$ cat config.mk
export PLATFORM = ihp-sg13g2
export DESIGN_NAME = mem_arbiter
export DESIGN_NICKNAME = d
export VERILOG_FILES = /design/src/rtl/mem_arbiter.sv
export SDC_FILE = /design/constraint.sdc
export NUM_CORES = 1
export LEC_CHECK = 0
export ABC_CLOCK_PERIOD_IN_PS = 1400
export BUFFER_PORTS_ARGS = -buffer_cell sg13g2_buf_2
export CORE_MARGIN = 25
export CORE_UTILIZATION = 45
export DETAILED_ROUTE_END_ITERATION = 16
export PLACE_DENSITY = 0.73
export SLEW_MARGIN = 10
export SYNTH_ARGS = -nofsm -noshare
export SYNTH_HDL_FRONTEND = slang
export SYNTH_SLANG_ARGS = --single-unit
export TNS_END_PERCENT = 20
$ cat constraint.sdc
create_clock -name clk -period 1.4 [get_ports clk]
set_clock_uncertainty 0.05 [all_clocks]
set_input_delay 0.28 -clock clk [delete_from_list [all_inputs] [get_ports clk]]
set_output_delay 0.28 -clock clk [all_outputs]
set_load 0.005 [all_outputs]
$ cat src/rtl/mem_arbiter.sv
// Round-robin arbiter between the I-cache (port 0) and D-cache (port 1) block requests.
// Each granted block is sequenced as WORDS word beats on a single memory port.
module mem_arbiter #(
    parameter int ADDR_W = 32,
    parameter int WORD_W = 32,
    parameter int WORDS  = 4
) (
    input  logic                                   clk,
    input  logic                                   rst,
    input  logic                                   Req0,
    input  logic                                   Req1,
    input  logic                                   Wr0,
    input  logic                                   Wr1,
    input  logic [ADDR_W-$clog2(WORDS)-3:0]        A0,
    input  logic [ADDR_W-$clog2(WORDS)-3:0]        A1,
    input  logic [WORDS*WORD_W-1:0]                WData0,
    input  logic [WORDS*WORD_W-1:0]                WData1,
    output logic                                   Rdy0,
    output logic                                   Rdy1,
    output logic [WORDS*WORD_W-1:0]                RData,
    output logic                                   Mem_Req,
    output logic                                   Mem_Wr,
    output logic [ADDR_W-1:0]                      Mem_Addr,
    output logic [WORD_W-1:0]                      Mem_WData,
    input  logic [WORD_W-1:0]                      Mem_RData,
    input  logic                                   Mem_Ack
);
    localparam int BW    = $clog2(WORDS);
    localparam int OFS   = BW + 2;
    localparam int BLK_W = ADDR_W - OFS;
    localparam logic [BW-1:0] LAST_BEAT = BW'(WORDS - 1);

    typedef enum logic [1:0] {IDLE, XFER, DONE} state_e;

    state_e                    state_q, state_d;
    logic [BW-1:0]             beat_q, beat_d;
    logic                      owner_q, owner_d;
    logic                      lastGnt_q, lastGnt_d;
    logic                      wr_q, wr_d;
    logic [BLK_W-1:0]          addr_q, addr_d;
    logic [WORDS*WORD_W-1:0]   wdata_q, wdata_d;
    logic [WORDS*WORD_W-1:0]   buf_q, buf_d;
    logic                      gnt;

    // lastGnt resets to 1 so that port 0 wins the first tie after reset.
    always_ff @(posedge clk or negedge rst) begin
        if (!rst) begin
            state_q   <= IDLE;
            beat_q    <= '0;
            owner_q   <= 1'b0;
            lastGnt_q <= 1'b1;
            wr_q      <= 1'b0;
            addr_q    <= '0;
            wdata_q   <= '0;
            buf_q     <= '0;
        end else begin
            state_q   <= state_d;
            beat_q    <= beat_d;
            owner_q   <= owner_d;
            lastGnt_q <= lastGnt_d;
            wr_q      <= wr_d;
            addr_q    <= addr_d;
            wdata_q   <= wdata_d;
            buf_q     <= buf_d;
        end
    end

    always_comb begin
        state_d   = state_q;
        beat_d    = beat_q;
        owner_d   = owner_q;
        lastGnt_d = lastGnt_q;
        wr_d      = wr_q;
        addr_d    = addr_q;
        wdata_d   = wdata_q;
        buf_d     = buf_q;
        gnt       = 1'b0;
        Mem_Req   = 1'b0;
        Mem_Wr    = 1'b0;
        Mem_Addr  = '0;
        Mem_WData = '0;

        unique case (state_q)
            IDLE: begin
                if (Req0 || Req1) begin
                    // A lone requester wins outright; a tie goes to the port not served last.
                    gnt       = (Req0 && Req1) ? ~lastGnt_q : Req1;
                    owner_d   = gnt;
                    lastGnt_d = gnt;
                    wr_d      = gnt ? Wr1 : Wr0;
                    addr_d    = gnt ? A1 : A0;
                    wdata_d   = gnt ? WData1 : WData0;
                    beat_d    = '0;
                    state_d   = XFER;
                end
            end
            XFER: begin
                Mem_Req   = 1'b1;
                Mem_Wr    = wr_q;
                Mem_Addr  = {addr_q, beat_q, 2'b00};
                Mem_WData = wdata_q[beat_q*WORD_W +: WORD_W];
                if (Mem_Ack) begin
                    if (!wr_q) begin
                        buf_d[beat_q*WORD_W +: WORD_W] = Mem_RData;
                    end
                    beat_d = beat_q + 1'b1;
                    if (beat_q == LAST_BEAT) begin
                        state_d = DONE;
                    end
                end
            end
            DONE: begin
                state_d = IDLE;
            end
            default: begin
                state_d = IDLE;
            end
        endcase
    end

    assign Rdy0  = (state_q == DONE) && !owner_q;
    assign Rdy1  = (state_q == DONE) &&  owner_q;
    assign RData = buf_q;

endmodule

$ cat ihp-sg13g2_excerpts/config.mk
# Some lines of ihp-sg13g2/config.mk
# The design's config.mk overrides what is set with ?=.
export DONT_USE_CELLS += \
sg13g2_lgcp_1 \
sg13g2_sighold \
sg13g2_slgcp_1 \
sg13g2_dfrbp_2
export IO_PLACER_V ?= Metal2
export IO_PLACER_H ?= Metal3
export MIN_ROUTING_LAYER    ?= Metal2
export MAX_ROUTING_LAYER    ?= Metal5
$ cat ihp-sg13g2_excerpts/tech.lef
# Some lines of ihp-sg13g2/lef/sg13g2_tech.lef
LAYER Metal2
  TYPE ROUTING ;
  DIRECTION VERTICAL ;
  PITCH 0.48 ;
  WIDTH 0.20 ;
END Metal2
LAYER Metal3
  TYPE ROUTING ;
  DIRECTION HORIZONTAL ;
  PITCH 0.42 ;
  WIDTH 0.20 ;
END Metal3
LAYER Metal4
  TYPE ROUTING ;
  DIRECTION VERTICAL ;
  PITCH 0.48 ;
  WIDTH 0.20 ;
END Metal4
LAYER Metal5
  TYPE ROUTING ;
  DIRECTION HORIZONTAL ;
  PITCH 0.42 ;
  WIDTH 0.20 ;
END Metal5
# Some lines of ihp-sg13g2/lef/sg13g2_stdcell.lef
SITE CoreSite
  CLASS CORE ;
  SIZE 0.48 BY 3.78 ;
END CoreSite
$ cat ihp-sg13g2_excerpts/setRC.tcl
# Some lines of ihp-sg13g2/setRC.tcl
# Resistance in kohm and capacitance in pF, per um of wire. Final timing uses extracted values instead.
set_layer_rc -layer Metal2 -resistance 2.53519E-03 -capacitance 1.69121E-04
set_layer_rc -layer Metal3 -resistance 1.54329E-03 -capacitance 1.82832E-04
set_layer_rc -layer Metal4 -resistance 6.31424E-04 -capacitance 1.66454E-04
set_layer_rc -layer Metal5 -resistance 6.84051E-04 -capacitance 8.57431E-05
set_wire_rc -signal -resistance 2.07259E-03 -capacitance 1.73072E-04
set_wire_rc -clock -resistance 2.48603E-03 -capacitance 1.44812E-04
$ cat ihp-sg13g2_excerpts/cells.lib
/* Parts of the Liberty data used for synthesis and timing (excerpt, values as in the source).
   Cells: for some kinds of gate, the type with the most total area after synthesis of run 1. It
   also covers part of the worst setup path after synthesis of run 1. Some of that path's arcs have
   their delay table, with only the index points near the path's slews and loads. Where several
   tables fit an arc's edges, the slowest sets its delay; tables that set no delay on this path are
   left out. Further tables are examples, with their first few index points only. Everything else is
   left out. */
/* ihp-sg13g2/lib/sg13g2_stdcell_typ_1p20V_25C.lib */
library (sg13g2_stdcell_typ_1p20V_25C) {
  delay_model : table_lookup;
  capacitive_load_unit (1,pf);
  leakage_power_unit : "1pW";
  time_unit : "1ns";
  voltage_unit : "1V";
  input_threshold_pct_fall : 50;
  input_threshold_pct_rise : 50;
  nom_temperature : 25;
  nom_voltage : 1.2;
  output_threshold_pct_fall : 50;
  output_threshold_pct_rise : 50;
  slew_lower_threshold_pct_fall : 20;
  slew_lower_threshold_pct_rise : 20;
  slew_upper_threshold_pct_fall : 80;
  slew_upper_threshold_pct_rise : 80;
  operating_conditions (sg13g2_stdcell_typ_1p20V_25C) {
    process : 1;
    temperature : 25;
    voltage : 1.2;
  }
  power_lut_template (POWER_7x7ds1) {
    variable_1 : input_transition_time;
    variable_2 : total_output_net_capacitance;
  }
  lu_table_template (TIMING_DELAY_7x7ds1) {
    variable_1 : input_net_transition;
    variable_2 : total_output_net_capacitance;
  }
  power_lut_template (passive_POWER_7x1ds1) {
    variable_1 : input_transition_time;
  }
  cell (sg13g2_and2_1) {
    area : 9.072;
    pin (X) {
      direction : "output";
      function : "(A*B)";
      max_capacitance : 0.3;
      timing () {
        related_pin : "B";
        timing_sense : positive_unate;
        timing_type : combinational;
        cell_fall (TIMING_DELAY_7x7ds1) {
          index_1 ("0.0186, 0.0966");
          index_2 ("0.001, 0.0234");
          values ( \
            "0.0614448, 0.117965", \
            "0.0973659, 0.155017" \
          );
        }
      }
    }
    pin (A) {
      direction : "input";
      capacitance : 0.00254256;
    }
    pin (B) {
      direction : "input";
      capacitance : 0.00253612;
    }
  }
  cell (sg13g2_buf_1) {
    area : 7.2576;
    pin (X) {
      direction : "output";
      function : "A";
      max_capacitance : 0.3;
      timing () {
        related_pin : "A";
        timing_sense : positive_unate;
        timing_type : combinational;
        cell_rise (TIMING_DELAY_7x7ds1) {
          index_1 ("0.0186, 0.0966");
          index_2 ("0.001, 0.0234");
          values ( \
            "0.0497009, 0.115315", \
            "0.0829743, 0.149228" \
          );
        }
      }
    }
    pin (A) {
      direction : "input";
      capacitance : 0.00226339;
    }
  }
  cell (sg13g2_buf_2) {
    area : 9.072;
    pin (X) {
      direction : "output";
      function : "A";
      max_capacitance : 0.6;
      timing () {
        related_pin : "A";
        timing_sense : positive_unate;
        timing_type : combinational;
        cell_rise (TIMING_DELAY_7x7ds1) {
          index_1 ("0.0186, 0.0966");
          index_2 ("0.078, 0.1296");
          values ( \
            "0.169967, 0.241918", \
            "0.20844, 0.280341" \
          );
        }
      }
    }
    pin (A) {
      direction : "input";
      capacitance : 0.00261926;
    }
  }
  cell (sg13g2_dfrbpq_1) {
    area : 48.9888;
    cell_leakage_power : 510.516;
    pin (Q) {
      direction : "output";
      function : "IQ";
      max_capacitance : 0.3;
      timing () {
        related_pin : "CLK";
        timing_sense : non_unate;
        timing_type : rising_edge;
        cell_rise (TIMING_DELAY_7x7ds1) {
          index_1 ("0.0186, 0.0966");
          index_2 ("0.001, 0.0234");
          values ( \
            "0.156312, 0.221556", \
            "0.193883, 0.259702" \
          );
        }
      }
    }
    pin (CLK) {
      direction : "input";
      capacitance : 0.00276968;
      internal_power () {
        rise_power (passive_POWER_7x1ds1) {
          index_1 ("0.0186, 0.0966, 0.174");
          values ( \
            "0.0110468, 0.0106605, 0.0106869" \
          );
        }
      }
    }
    pin (D) {
      direction : "input";
      capacitance : 0.00141962;
    }
    pin (RESET_B) {
      direction : "input";
      capacitance : 0.00508666;
    }
    ff (IQ,IQN) {
      clear : "RESET_B'";
      clocked_on : "CLK";
      next_state : "D";
    }
  }
  cell (sg13g2_mux2_1) {
    area : 18.144;
    cell_leakage_power : 246.339;
    pin (X) {
      direction : "output";
      function : "(!S*A0)+(S*A1)";
      max_capacitance : 0.3;
    }
    pin (A0) {
      direction : "input";
      capacitance : 0.00278055;
    }
    pin (A1) {
      direction : "input";
      capacitance : 0.00288461;
    }
    pin (S) {
      direction : "input";
      capacitance : 0.00505031;
    }
  }
  cell (sg13g2_mux4_1) {
    area : 38.1024;
    pin (X) {
      direction : "output";
      function : "(A0*(!S0*!S1))+(A1*(S0*!S1))+(A2*(!S0*S1))+(A3*(S0*S1))";
      max_capacitance : 0.3;
      timing () {
        related_pin : "S0";
        timing_sense : negative_unate;
        timing_type : combinational;
        when : "(A2 * !A3 * S1)";
        cell_fall (TIMING_DELAY_7x7ds1) {
          index_1 ("0.174, 0.3294");
          index_2 ("0.001, 0.0234, 0.039");
          values ( \
            "0.259685, 0.3404, 0.380296", \
            "0.296848, 0.377372, 0.417106" \
          );
        }
      }
    }
    pin (A0) {
      direction : "input";
      capacitance : 0.0027824;
    }
    pin (A1) {
      direction : "input";
      capacitance : 0.00275974;
    }
    pin (A2) {
      direction : "input";
      capacitance : 0.00278105;
    }
    pin (A3) {
      direction : "input";
      capacitance : 0.00284281;
    }
    pin (S0) {
      direction : "input";
      capacitance : 0.00824878;
    }
    pin (S1) {
      direction : "input";
      capacitance : 0.00501805;
    }
  }
  cell (sg13g2_nand4_1) {
    area : 10.8864;
    cell_leakage_power : 91.5718;
    pin (Y) {
      direction : "output";
      function : "!(A*B*C*D)";
      max_capacitance : 0.3;
      internal_power () {
        related_pin : "D";
        rise_power (POWER_7x7ds1) {
          index_1 ("0.0186, 0.0966, 0.174");
          index_2 ("0.001, 0.0234, 0.039");
          values ( \
            "0.00263713, 0.00259477, 0.00259175", \
            "0.00240867, 0.00250077, 0.00244315", \
            "0.00243424, 0.00243788, 0.00246648" \
          );
        }
      }
    }
    pin (A) {
      direction : "input";
      capacitance : 0.00287103;
    }
    pin (B) {
      direction : "input";
      capacitance : 0.00301034;
    }
    pin (C) {
      direction : "input";
      capacitance : 0.00302907;
    }
    pin (D) {
      direction : "input";
      capacitance : 0.00299934;
    }
  }
}
# Cells and area after synthesis of run 1, for the excerpt's cell types
# synth_cell_usage
cell,n,total_area_um2
dfrbpq_1,291,14255.7
nand4_1,315,3429.2
mux2_1,128,2322.4
mux4_1,32,1219.3
buf_1,137,994.3
and2_1,63,571.5
buf_2,33,299.4
other types (21),359,3365.7
all cells,1358,26457.5

# Cell delays on the worst setup path before layout of run 1
# No wires, ideal clock.
# synth_launch
path_kind,register to output
launch_clock_arrival_ns,0.0000
# synth_arcs
cell,pins,edge_in_out,in_slew_ns,load_pF,arc_delay_ns,out_arrival_ns
dfrbpq_1,CLK -> Q,rise -> rise,0.0000,0.0023,0.1511,0.1511
buf_1,A -> X,rise -> rise,0.0221,0.0122,0.0840,0.2351
buf_4,A -> X,rise -> rise,0.0593,0.0727,0.1516,0.3868
buf_2,A -> X,rise -> rise,0.0877,0.0983,0.2324,0.6191
mux4_1,S0 -> X,rise -> fall,0.2082,0.0025,0.2732,0.8923
and2_1,B -> X,fall -> fall,0.0397,0.0050,0.0813,0.9736
# synth_path_end
arrival_ns,0.9736
required_time_ns,1.0700
setup_slack_ns,0.0964

==> flow_metrics.tcl, run 1 <==
set metrics [dict create \
    synth_warnings 1 \
    ys_ff_latch 291 \
    vias_per_cell 6.77 \
    yosysMostFrequentCell "nand4_1" \
    synth_largest_area_cell "dfrbpq_1" \
    path_cells "buf_16 > buf_4 > mux4_1 > and2_1 > buf_2" \
    slew_violations 0 \
    fp.dieW_um 292 \
    num_vias 14600 \
    drtIter0Drc 1231 \
    power_density_nw_per_um2 1050 \
    gp_congestion 0.655 \
    nWellTaps 0 \
    cts_tree "built" \
    ios 547 \
    drc 0 \
    dr.pass1.iters 5 \
    violations "setup timing" \
    cts_buffer_depth 3 \
    antenna_found_initial 0 \
    hold_path.class "in -> reg" \
    diodes 0 \
    syn_area_per_cell_sq_um 19.5 \
    reg2reg_slack_ps 80 \
    grt_max_degree 9 \
    fp.dieArea_sq_um 85500 \
    synth_top_area_share_pct 53.9 \
    ys_top_cells_by_count "nand4_1, dfrbpq_1, o21ai_1, nand3_1, buf_1" \
    hpwl_mm 71.3 \
    p_leak_nw 1660 \
    syn_to_final_growth_pct 36.8 \
    status "finished with violations" \
    overflow 0 \
    ant_nets 0 \
    dr_wl_metal4_mm 4.15 \
    h-tree-depth 3 \
    portBuffers 544 \
    critPathSlowestCell "mux4_1" \
    drt_wl_total_mm 85.7 \
    crit_type "reg -> out" \
    hold_violations 0 \
    crit_buf_inv 3 \
    core_area_sq_um 57600 \
    top_layer_used "Metal5" \
    cp_top_family "buffers and inverters" \
    drive_gt1_share_pct 35.8 \
    vdd_drop_max_mv 25.2 \
    final.fill_count 2765 \
    hold_start "WData0[9]" \
    synth_cells 1358 \
    worstPathRequired_ps 1070 \
    seq_area_frac_synth_pct 53.9 \
    rsz0062_at_grt "true" \
    grt_usage_pct 12.6 \
    final_util_pct 62.8 \
    post_drt_wl_per_cell_um 39.8 \
    worstPathMaxFanout 8 \
    dp_cells 2100 \
    fin_cells 2155 \
    cp_slowest_stage_delay_ps 230 \
    drv_fanout 0 \
    metal3_length_mm 42.5 \
    fin_hold_ws_ps 125 \
    finalCritPeriodShare_pct 104 \
    first_global_vias 15100 \
    grt_pass1_wl_mm 121 \
    max_cap_violations 0 \
    cts-root-buf "buf_8" \
    start_kind "flop" \
    fmax_mhz 687 \
    min_path_cells 3 \
    period_needed_ps 1460 \
    fin_nets 2504 \
    worstPathArrival_ps 1130 \
    synth_cell_type_count 28 \
    reg2reg_to "RData[17]$_DFFE_PN0P_" \
    clk_latency_ps 300 \
    numCtsBuffers 46 \
    slew_headroom_pct 89.9 \
    setup_violations 26 \
    r2r-start "state_q[0]$_DFFE_PN0P_" \
    cts_sinks 291 \
    fp.dieH_um 292 \
    rows 63 \
    metal2Wirelength_mm 39.0 \
    ff2ff_path_depth 7 \
    fin_ws_ps -56.4 \
    clkSlewWorstSetupHoldPaths_ps 30 \
    synth_area_leaders "dfrbpq_1, nand4_1, mux2_1" \
    synth-main-ff-cell "dfrbpq_1" \
    cp-end-kind "primary output" \
    place_ws_ps -0.956 \
    hold_path_end "wdata_q[9]$_DFFE_PN0P_" \
    syn-cell-area_sq_um 26500 \
    worst_pin_slew_ps 252 \
    start_util_pct 45.9 \
]
==> tightest hold or removal path, cell delays in order <==
cell	delay [ps]
buf_2	60
nand4_1	40
nand3_1	60
==> report_power, final <==
| group | total [mW] | switching, mW | internal (mW) |
|---|---|---|---|
| clock | 7.18 | 2.47 | 4.71 |
| sequential | 18.4 | 1.64 | 16.7 |
| combinational | 12.4 | 5.63 | 6.72 |
==> cell type report <==
type / count / area, sq um / share of cell area (%)
multi-input combinational: 885 / 10800 / 29.7
clock buffer: 50 / 2070 / 5.72
sequential: 291 / 14300 / 39.4
tie: 2 / 14.5 / 0.0401
timing repair buffer: 923 / 9080 / 25.1
inverter: 4 / 21.8 / 0.0601
==> metrics by stage <==
step / instance area [sq um] / power, mW / setup TNS (ps)
6_report: 36200 / 37.9 / -717
5_1_grt: 36200 / 39.5 / -5240
4_1_cts: 36100 / 37.8 / -2820
3_5_place_dp: 33700 / 30.1 / -3.32
3_3_place_gp: 33700 / 29.8 / 0
2_1_floorplan: 26500 / 23.9 / 0
==> registers in the layout (all words and copies together), names as in the netlist <==
name       flops
state_q        2
addr_q        28
wdata_q      128
beat_q         2
lastGnt_q      1
RData        128
wr_q           1
owner_q        1
==> kinds of logic (layout without fill, tap and decap cells) <==
| family | count (synthesis) | count (layout) | share of synthesized area [%] |
|---|---|---|---|
| other cells | 1 | 2 | 0.0274 |
| buf+inv | 181 | 977 | 5.53 |
| mux | 160 | 160 | 13.4 |
| flops | 291 | 291 | 53.9 |
| compound gates | 163 | 163 | 5.63 |
| simple gates | 562 | 562 | 21.5 |
==> per-layer routing <==
metal	GRT usage (%)	vias to the layer above
Metal1	-	7074
Metal2	27.7	6899
Metal3	22.4	610
Metal4	0.825	15
Metal5	0	-
==> timing repair <==
| item | 4_1_cts | 5_1_grt |
|---|---|---|
| setup buffers | 4 | 1 |
| resized for setup | 46 | 11 |
| setup endpoints to repair | 65 | 85 |
| pin swaps | 6 | 9 |
| hold buffers | 0 | 0 |
==> layout by cell type (no fill, tap or decap), drive strengths merged <==
cell type | netlist | layout
nand2b | 3 | 3
buf | 177 | 973
tielo | 1 | 2
nor3 | 5 | 5
nand3b | 1 | 1
and2 | 63 | 63
dfrbpq | 291 | 291
or3 | 1 | 1
inv | 4 | 4
a21o | 1 | 1
a22oi | 1 | 1
or2 | 2 | 2
mux4 | 32 | 32
nand3 | 159 | 159
nor2 | 5 | 5
and3 | 1 | 1
nand2 | 4 | 4
o21ai | 160 | 160
a221oi | 1 | 1
nor4 | 2 | 2
mux2 | 128 | 128
nand4 | 315 | 315
nor2b | 1 | 1
==> worst max path at each step <==
stage | depth (start not counted) | start | to | slack (ps)
6_report | 5 | beat_q[0]$_DFFE_PN0P_ | Mem_WData[8] | -60
5_1_grt | 5 | beat_q[0]$_DFFE_PN0P_ | Mem_WData[13] | -130
4_1_cts | 5 | beat_q[0]$_DFFE_PN0P_ | Mem_WData[31] | -100
3_5_place_dp | 5 | rst | RData[59]$_DFFE_PN0P_ | -1
3_3_place_gp | 7 | Mem_Ack | RData[3]$_DFFE_PN0P_ | 20
2_1_floorplan | 5 | beat_q[0]$_DFFE_PN0P_ | Mem_WData[10] | 100
No activity file was read; power rests on OpenSTA's default activity.
==> inputs of run 2 (changes only) <==
--- a/config.mk
+++ b/config.mk
@@ -5,6 +5,7 @@
 export SDC_FILE = /design/constraint.sdc
 export NUM_CORES = 1
 export LEC_CHECK = 0
+export ABC_AREA = 1
 export ABC_CLOCK_PERIOD_IN_PS = 1400
 export BUFFER_PORTS_ARGS = -buffer_cell sg13g2_buf_2
 export CORE_MARGIN = 25
==> run 2 against run 1 <==
The flow still finishes with violations (setup timing). Via count shrank 1.8%. Die area shrank 0.45%. Critical endpoint is now Mem_WData[20]. Register-to-register slack got worse by 30 ps. Area after synthesis is 0.55% lower. Synthesized cell count rose by 19%. Sequential power is essentially flat. First-iteration DRC count fell by 30%. Global-route usage decreased by 0.50 points. Non-clock buffer count is 56 lower. Critical path type unchanged.
==> flow_metrics.tcl, run 2 <==
set metrics [dict create \
    fin_ws_ps -119 \
    rsz0062_at_grt "true" \
    holdBufCountCts 0 \
    ys_top_cells_by_count "nand2_1, nand3_1, dfrbpq_1, nand2_2, a22oi_1" \
    cts_tree "built" \
    fp.dieArea_sq_um 85200 \
    clkSlewWorstSetupHoldPaths_ps 30 \
    fin_hold_ws_ps 103 \
    synth_largest_area_cell "dfrbpq_1" \
    p_leak_nw 1660 \
    vias_per_cell 5.99 \
    post_drt_wl_per_cell_um 34.1 \
    num_vias 14300 \
    grt_pass1_wl_mm 116 \
    dr.pass1.iters 4 \
    gp_congestion 0.639 \
    reg2reg_slack_ps 50 \
    ys_ff_latch 291 \
    first_global_vias 15100 \
    syn_to_final_growth_pct 33.9 \
    core_area_sq_um 57400 \
    fin_nets 2744 \
    slew_headroom_pct 89.0 \
    status "finished with violations" \
    final_util_pct 61.4 \
    overflow 0 \
    synth_cells 1616 \
    crit_type "reg -> out" \
    cp-end-kind "primary output" \
    cts-root-buf "buf_8" \
    worstPathRequired_ps 1070 \
    fp.dieH_um 292 \
    violations "setup timing" \
    place_area_sq_um 32400 \
    metal2Wirelength_mm 38.9 \
    r2r-start "state_q[0]$_DFFE_PN0P_" \
    synth_cell_type_count 22 \
    drtIter0Drc 865 \
    synth_area_leaders "dfrbpq_1, nand3_1, nand2_1" \
    dr_wl_metal4_mm 2.56 \
    portBuffers 544 \
    drive_gt1_share_pct 36.6 \
    worst_pin_slew_ps 276 \
    syn_area_per_cell_sq_um 16.3 \
    diodes 0 \
    seq_area_frac_synth_pct 54.2 \
    syn-cell-area_sq_um 26300 \
    synth_top_area_share_pct 54.2 \
    rows 63 \
    cp-startpoint "beat_q[1]$_DFFE_PN0P_" \
    worstPathArrival_ps 1190 \
    drc 0 \
    slew_violations 0 \
    synth_warnings 1 \
    cts_buffer_depth 3 \
    cts_sinks 291 \
    drt_wl_total_mm 81.6 \
    numCtsBuffers 46 \
    final_common_cell "buf_2" \
    h-tree-depth 3 \
    finalCritPeriodShare_pct 108 \
    mostFrequentLayoutCells "buf_2, nand2_1, nand3_1, dfrbpq_1, buf_1" \
    fin_area_sq_um 35200 \
    hpwl_mm 68.0 \
    start_kind "flop" \
    ant_nets 0 \
    fmax_mhz 658 \
    max_cap_violations 0 \
    antenna_found_initial 0 \
    grt_usage_pct 12.1 \
    period_needed_ps 1520 \
    fp.dieW_um 292 \
    worstPathMaxFanout 8 \
    start_util_pct 45.9 \
    grt_max_degree 9 \
    drv_fanout 0 \
    synth-main-ff-cell "dfrbpq_1" \
    nWellTaps 0 \
    hold_violations 0 \
    setup_violations 49 \
    vdd_drop_max_mv 35.9 \
    power_density_nw_per_um2 1070 \
    ios 547 \
    yosysMostFrequentCell "nand2_1" \
    metal3_length_mm 40.1 \
    reg2reg_to "RData[111]$_DFFE_PN0P_" \
    ff2ff_path_depth 8 \
    hold_path.class "in -> reg" \
    clk_latency_ps 310 \
    endpoint "Mem_WData[20]" \
    fin_tns_setup_ps -3580 \
]
run 2: what timing repair did:
item | 4_1_cts | 5_1_grt
endpoints found under the setup margin | 70 | 189
endpoints found under the hold margin | 0 | 0
resized for setup | 40 | 52
setup buffers | 7 | 11
pin swaps | 8 | 28
run 2: area by class of cell:
type | count | area (sq um)
fillers | 2988 | 22200
inverters | 10 | 67.1
clock buffers | 50 | 2070
multi-input cells | 1175 | 10200
flip-flops and latches | 291 | 14300
repair buffers | 867 | 8640
tie cells | 2 | 14.5
run 2: cell families (layout without fill, tap and decap cells):
family	Yosys count	count (layout)	share of synthesized area [%]
AOI/OAI and AO/OA	100	100	3.89
buffers and inverters	149	927	7.54
DFF	291	291	54.2
muxes	1	1	0.0690
other	1	2	0.0276
and+or+nand+nor	1074	1074	34.3
run 2: routing by layer:
metal	GRT usage, %	part of all wire, %
Metal3	21.3	49
Metal2	27.3	48
Metal4	0.293	3.1
Metal5	0.0727	0.17
run 2: worst max-delay path, stage by stage, from the launching register on:
cell	delay, ps
dfrbpq_2	220
nand2_2	80
inv_2	60
buf_8	100
buf_4	120
a22oi_1	80
a21oi_2	110
buf_2	110
run 2: worst min path at each step:
stage | start | slack, ps | cells past startpoint | to
floorplan | RData[100]$_DFFE_PN0P_ | 220 | 2 | RData[100]$_DFFE_PN0P_
global placement | RData[20]$_DFFE_PN0P_ | 220 | 2 | RData[20]$_DFFE_PN0P_
detailed placement | RData[83]$_DFFE_PN0P_ | 230 | 2 | RData[83]$_DFFE_PN0P_
CTS | A0[7] | 70 | 3 | addr_q[7]$_DFFE_PN0P_
global route | A0[6] | 60 | 3 | addr_q[6]$_DFFE_PN0P_
finish | A0[6] | 100 | 3 | addr_q[6]$_DFFE_PN0P_
run 2: report_power, final:
group          total (mW)  internal, mW  switching (mW)
Sequential           18.2          16.7            1.52
Combinational        12.2          5.72            6.48
Clock                7.20          4.71            2.49
run 2: stage by stage:
stage          total power, mW  std cells  setup slack (ps)
3_3_place_gp              29.2       2326             -8.58
4_1_cts                   37.0       2384              -163
5_1_grt                   39.4       2395              -246
3_5_place_dp              29.5       2327             -42.4
2_1_floorplan             23.9       1617               292
6_report                  37.6       2395              -119
==> inputs of run 3 (changes only) <==
--- a/config.mk
+++ b/config.mk
@@ -10,6 +10,7 @@
 export BUFFER_PORTS_ARGS = -buffer_cell sg13g2_buf_2
 export CORE_MARGIN = 25
 export CORE_UTILIZATION = 45
+export CTS_BUF_LIST = sg13g2_buf_2
 export DETAILED_ROUTE_END_ITERATION = 16
 export PLACE_DENSITY = 0.73
 export SLEW_MARGIN = 10
==> run 3 against run 2 <==
The flow finishes with violations (fanout limit, setup timing). Die area stayed put. Critical path depth fell by 1. Fmax shrank 12%. Combinational power grew 16%. Cell area grew 15%. Final cell count rose by 18%. Hold slack improved by 26 ps. Core utilization rose by 9.0 points. Register-to-register slack got worse by 90 ps. Setup slack got worse by 200 ps. Sequential power is essentially flat. Highest routed layer unchanged. Power down 4.3%.
==> flow_metrics.tcl, run 3 (synthesis gave the netlist of run 2 again) <==
set metrics [dict create \
    status "finished with violations" \
    violations "fanout limit, setup timing" \
    vias_per_cell 6.34 \
    fin_ws_ps -318 \
    fmax_mhz 582 \
    worstPathMaxFanout 7 \
    drive_gt1_share_pct 34.3 \
    syn_to_final_growth_pct 53.5 \
    hold_violations 0 \
    period_needed_ps 1720 \
    cp-end-kind "primary output" \
    hold_path.class "in -> async" \
    cts_sinks 291 \
    vdd_drop_max_mv 23.9 \
    num_vias 17900 \
    clkSlewWorstSetupHoldPaths_ps 50 \
    setup_violations 70 \
    path_cells "nor2_2 > buf_8 > buf_1 > a22oi_1 > a21oi_2 > buf_2" \
    finalCritPeriodShare_pct 123 \
    antenna_found_initial 3 \
    cts-root-buf "buf_2" \
    start_kind "flop" \
    critPathSlowestCell "dfrbpq_2" \
    post_drt_wl_per_cell_um 36.7 \
    numCtsBuffers 85 \
    dr.pass1.iters 5 \
    drv_fanout 1 \
    nWellTaps 0 \
    mostFrequentLayoutCells "buf_2, nand2_1, nand3_1, dlygate4sd3_1, dfrbpq_1" \
    slew_violations 0 \
    start_util_pct 45.9 \
    drc 0 \
    final_common_cell "buf_2" \
    grt_usage_pct 15.3 \
    cts_tree "built" \
    rows 63 \
    place_ws_ps -42.4 \
    grt_pass1_wl_mm 146 \
    drtIter0Drc 1746 \
    core_area_sq_um 57400 \
    fin_tns_setup_ps -12080 \
    power_density_nw_per_um2 892 \
    cp_slowest_stage_delay_ps 230 \
    first_global_vias 17700 \
    worstPathArrival_ps 1390 \
    grt_max_degree 17 \
    portBuffers 544 \
    max_cap_violations 0 \
    hpwl_mm 68.0 \
    rsz0062_at_grt "true" \
    crit_type "reg -> out" \
    cts_buffer_depth 3 \
    fin_hold_ws_ps 128 \
    worstPathRequired_ps 1070 \
    fp.dieW_um 292 \
    ios 547 \
    p_leak_nw 1480 \
    overflow 0 \
    dp_cells 2327 \
    place_area_sq_um 32400 \
    fin_cells 2828 \
    worst_pin_slew_ps 313 \
    h-tree-depth 4 \
    fin_area_sq_um 40400 \
    final_util_pct 70.4 \
    fin_nets 3139 \
    drt_wl_total_mm 104 \
    clk_latency_ps 490 \
    fp.dieArea_sq_um 85200 \
    crit_buf_inv 3 \
    slew_headroom_pct 87.5 \
    cp_top_family "buffers and inverters" \
    ant_nets 0 \
    gp_congestion 0.639 \
    fin_total_pwr_mw 36.0 \
    fp.dieH_um 292 \
]
[run 3: repair_timing]
action,in CTS,in global routing
hold endpoints to repair,286,1
pin swaps,34,22
setup buffers,13,14
hold buffers,346,1
setup endpoints to repair,88,234
gates resized for setup,89,74
[run 3: per-layer routing]
layer	routed length, um	global-route usage, %
Metal5	233	0
Metal2	47400	36.4
Metal3	44000	23.2
Metal4	12300	3.49
[run 3: final cells by class]
cell class | count | area, sq um
diodes | 2 | 10.9
clock buffers | 97 | 880
clock inverters | 28 | 160
fillers | 2391 | 17000
inverters | 10 | 74.4
multi-input cells | 1175 | 10300
flip-flops and latches | 291 | 14300
tie cells | 2 | 14.5
repair buffers | 1223 | 14700
[run 3: worst paths after layout]
path / start / to / slack (ps) / depth (start not counted)
worst max register to register: state_q[0]$_DFFE_PN0P_ / RData[101]$_DFFE_PN0P_ / -40 / 9
worst max-delay path: beat_q[0]$_DFFE_PN0P_ / Mem_WData[13] / -320 / 6
min in group clk: Req1 / addr_q[15]$_DFFE_PN0P_ / 200 / 6
worst min-delay path: rst / RData[116]$_DFFE_PN0P_ / 130 / 2
worst min register to register: RData[69]$_DFFE_PN0P_ / RData[69]$_DFFE_PN0P_ / 240 / 2
max in group asynchronous: rst / wdata_q[101]$_DFFE_PN0P_ / 690 / 3
[run 3: power breakdown]
group	switching [mW]	internal [mW]	total [mW]
combinational	7.35	6.76	14.1
clock	2.24	1.42	3.66
sequential	1.63	16.6	18.2
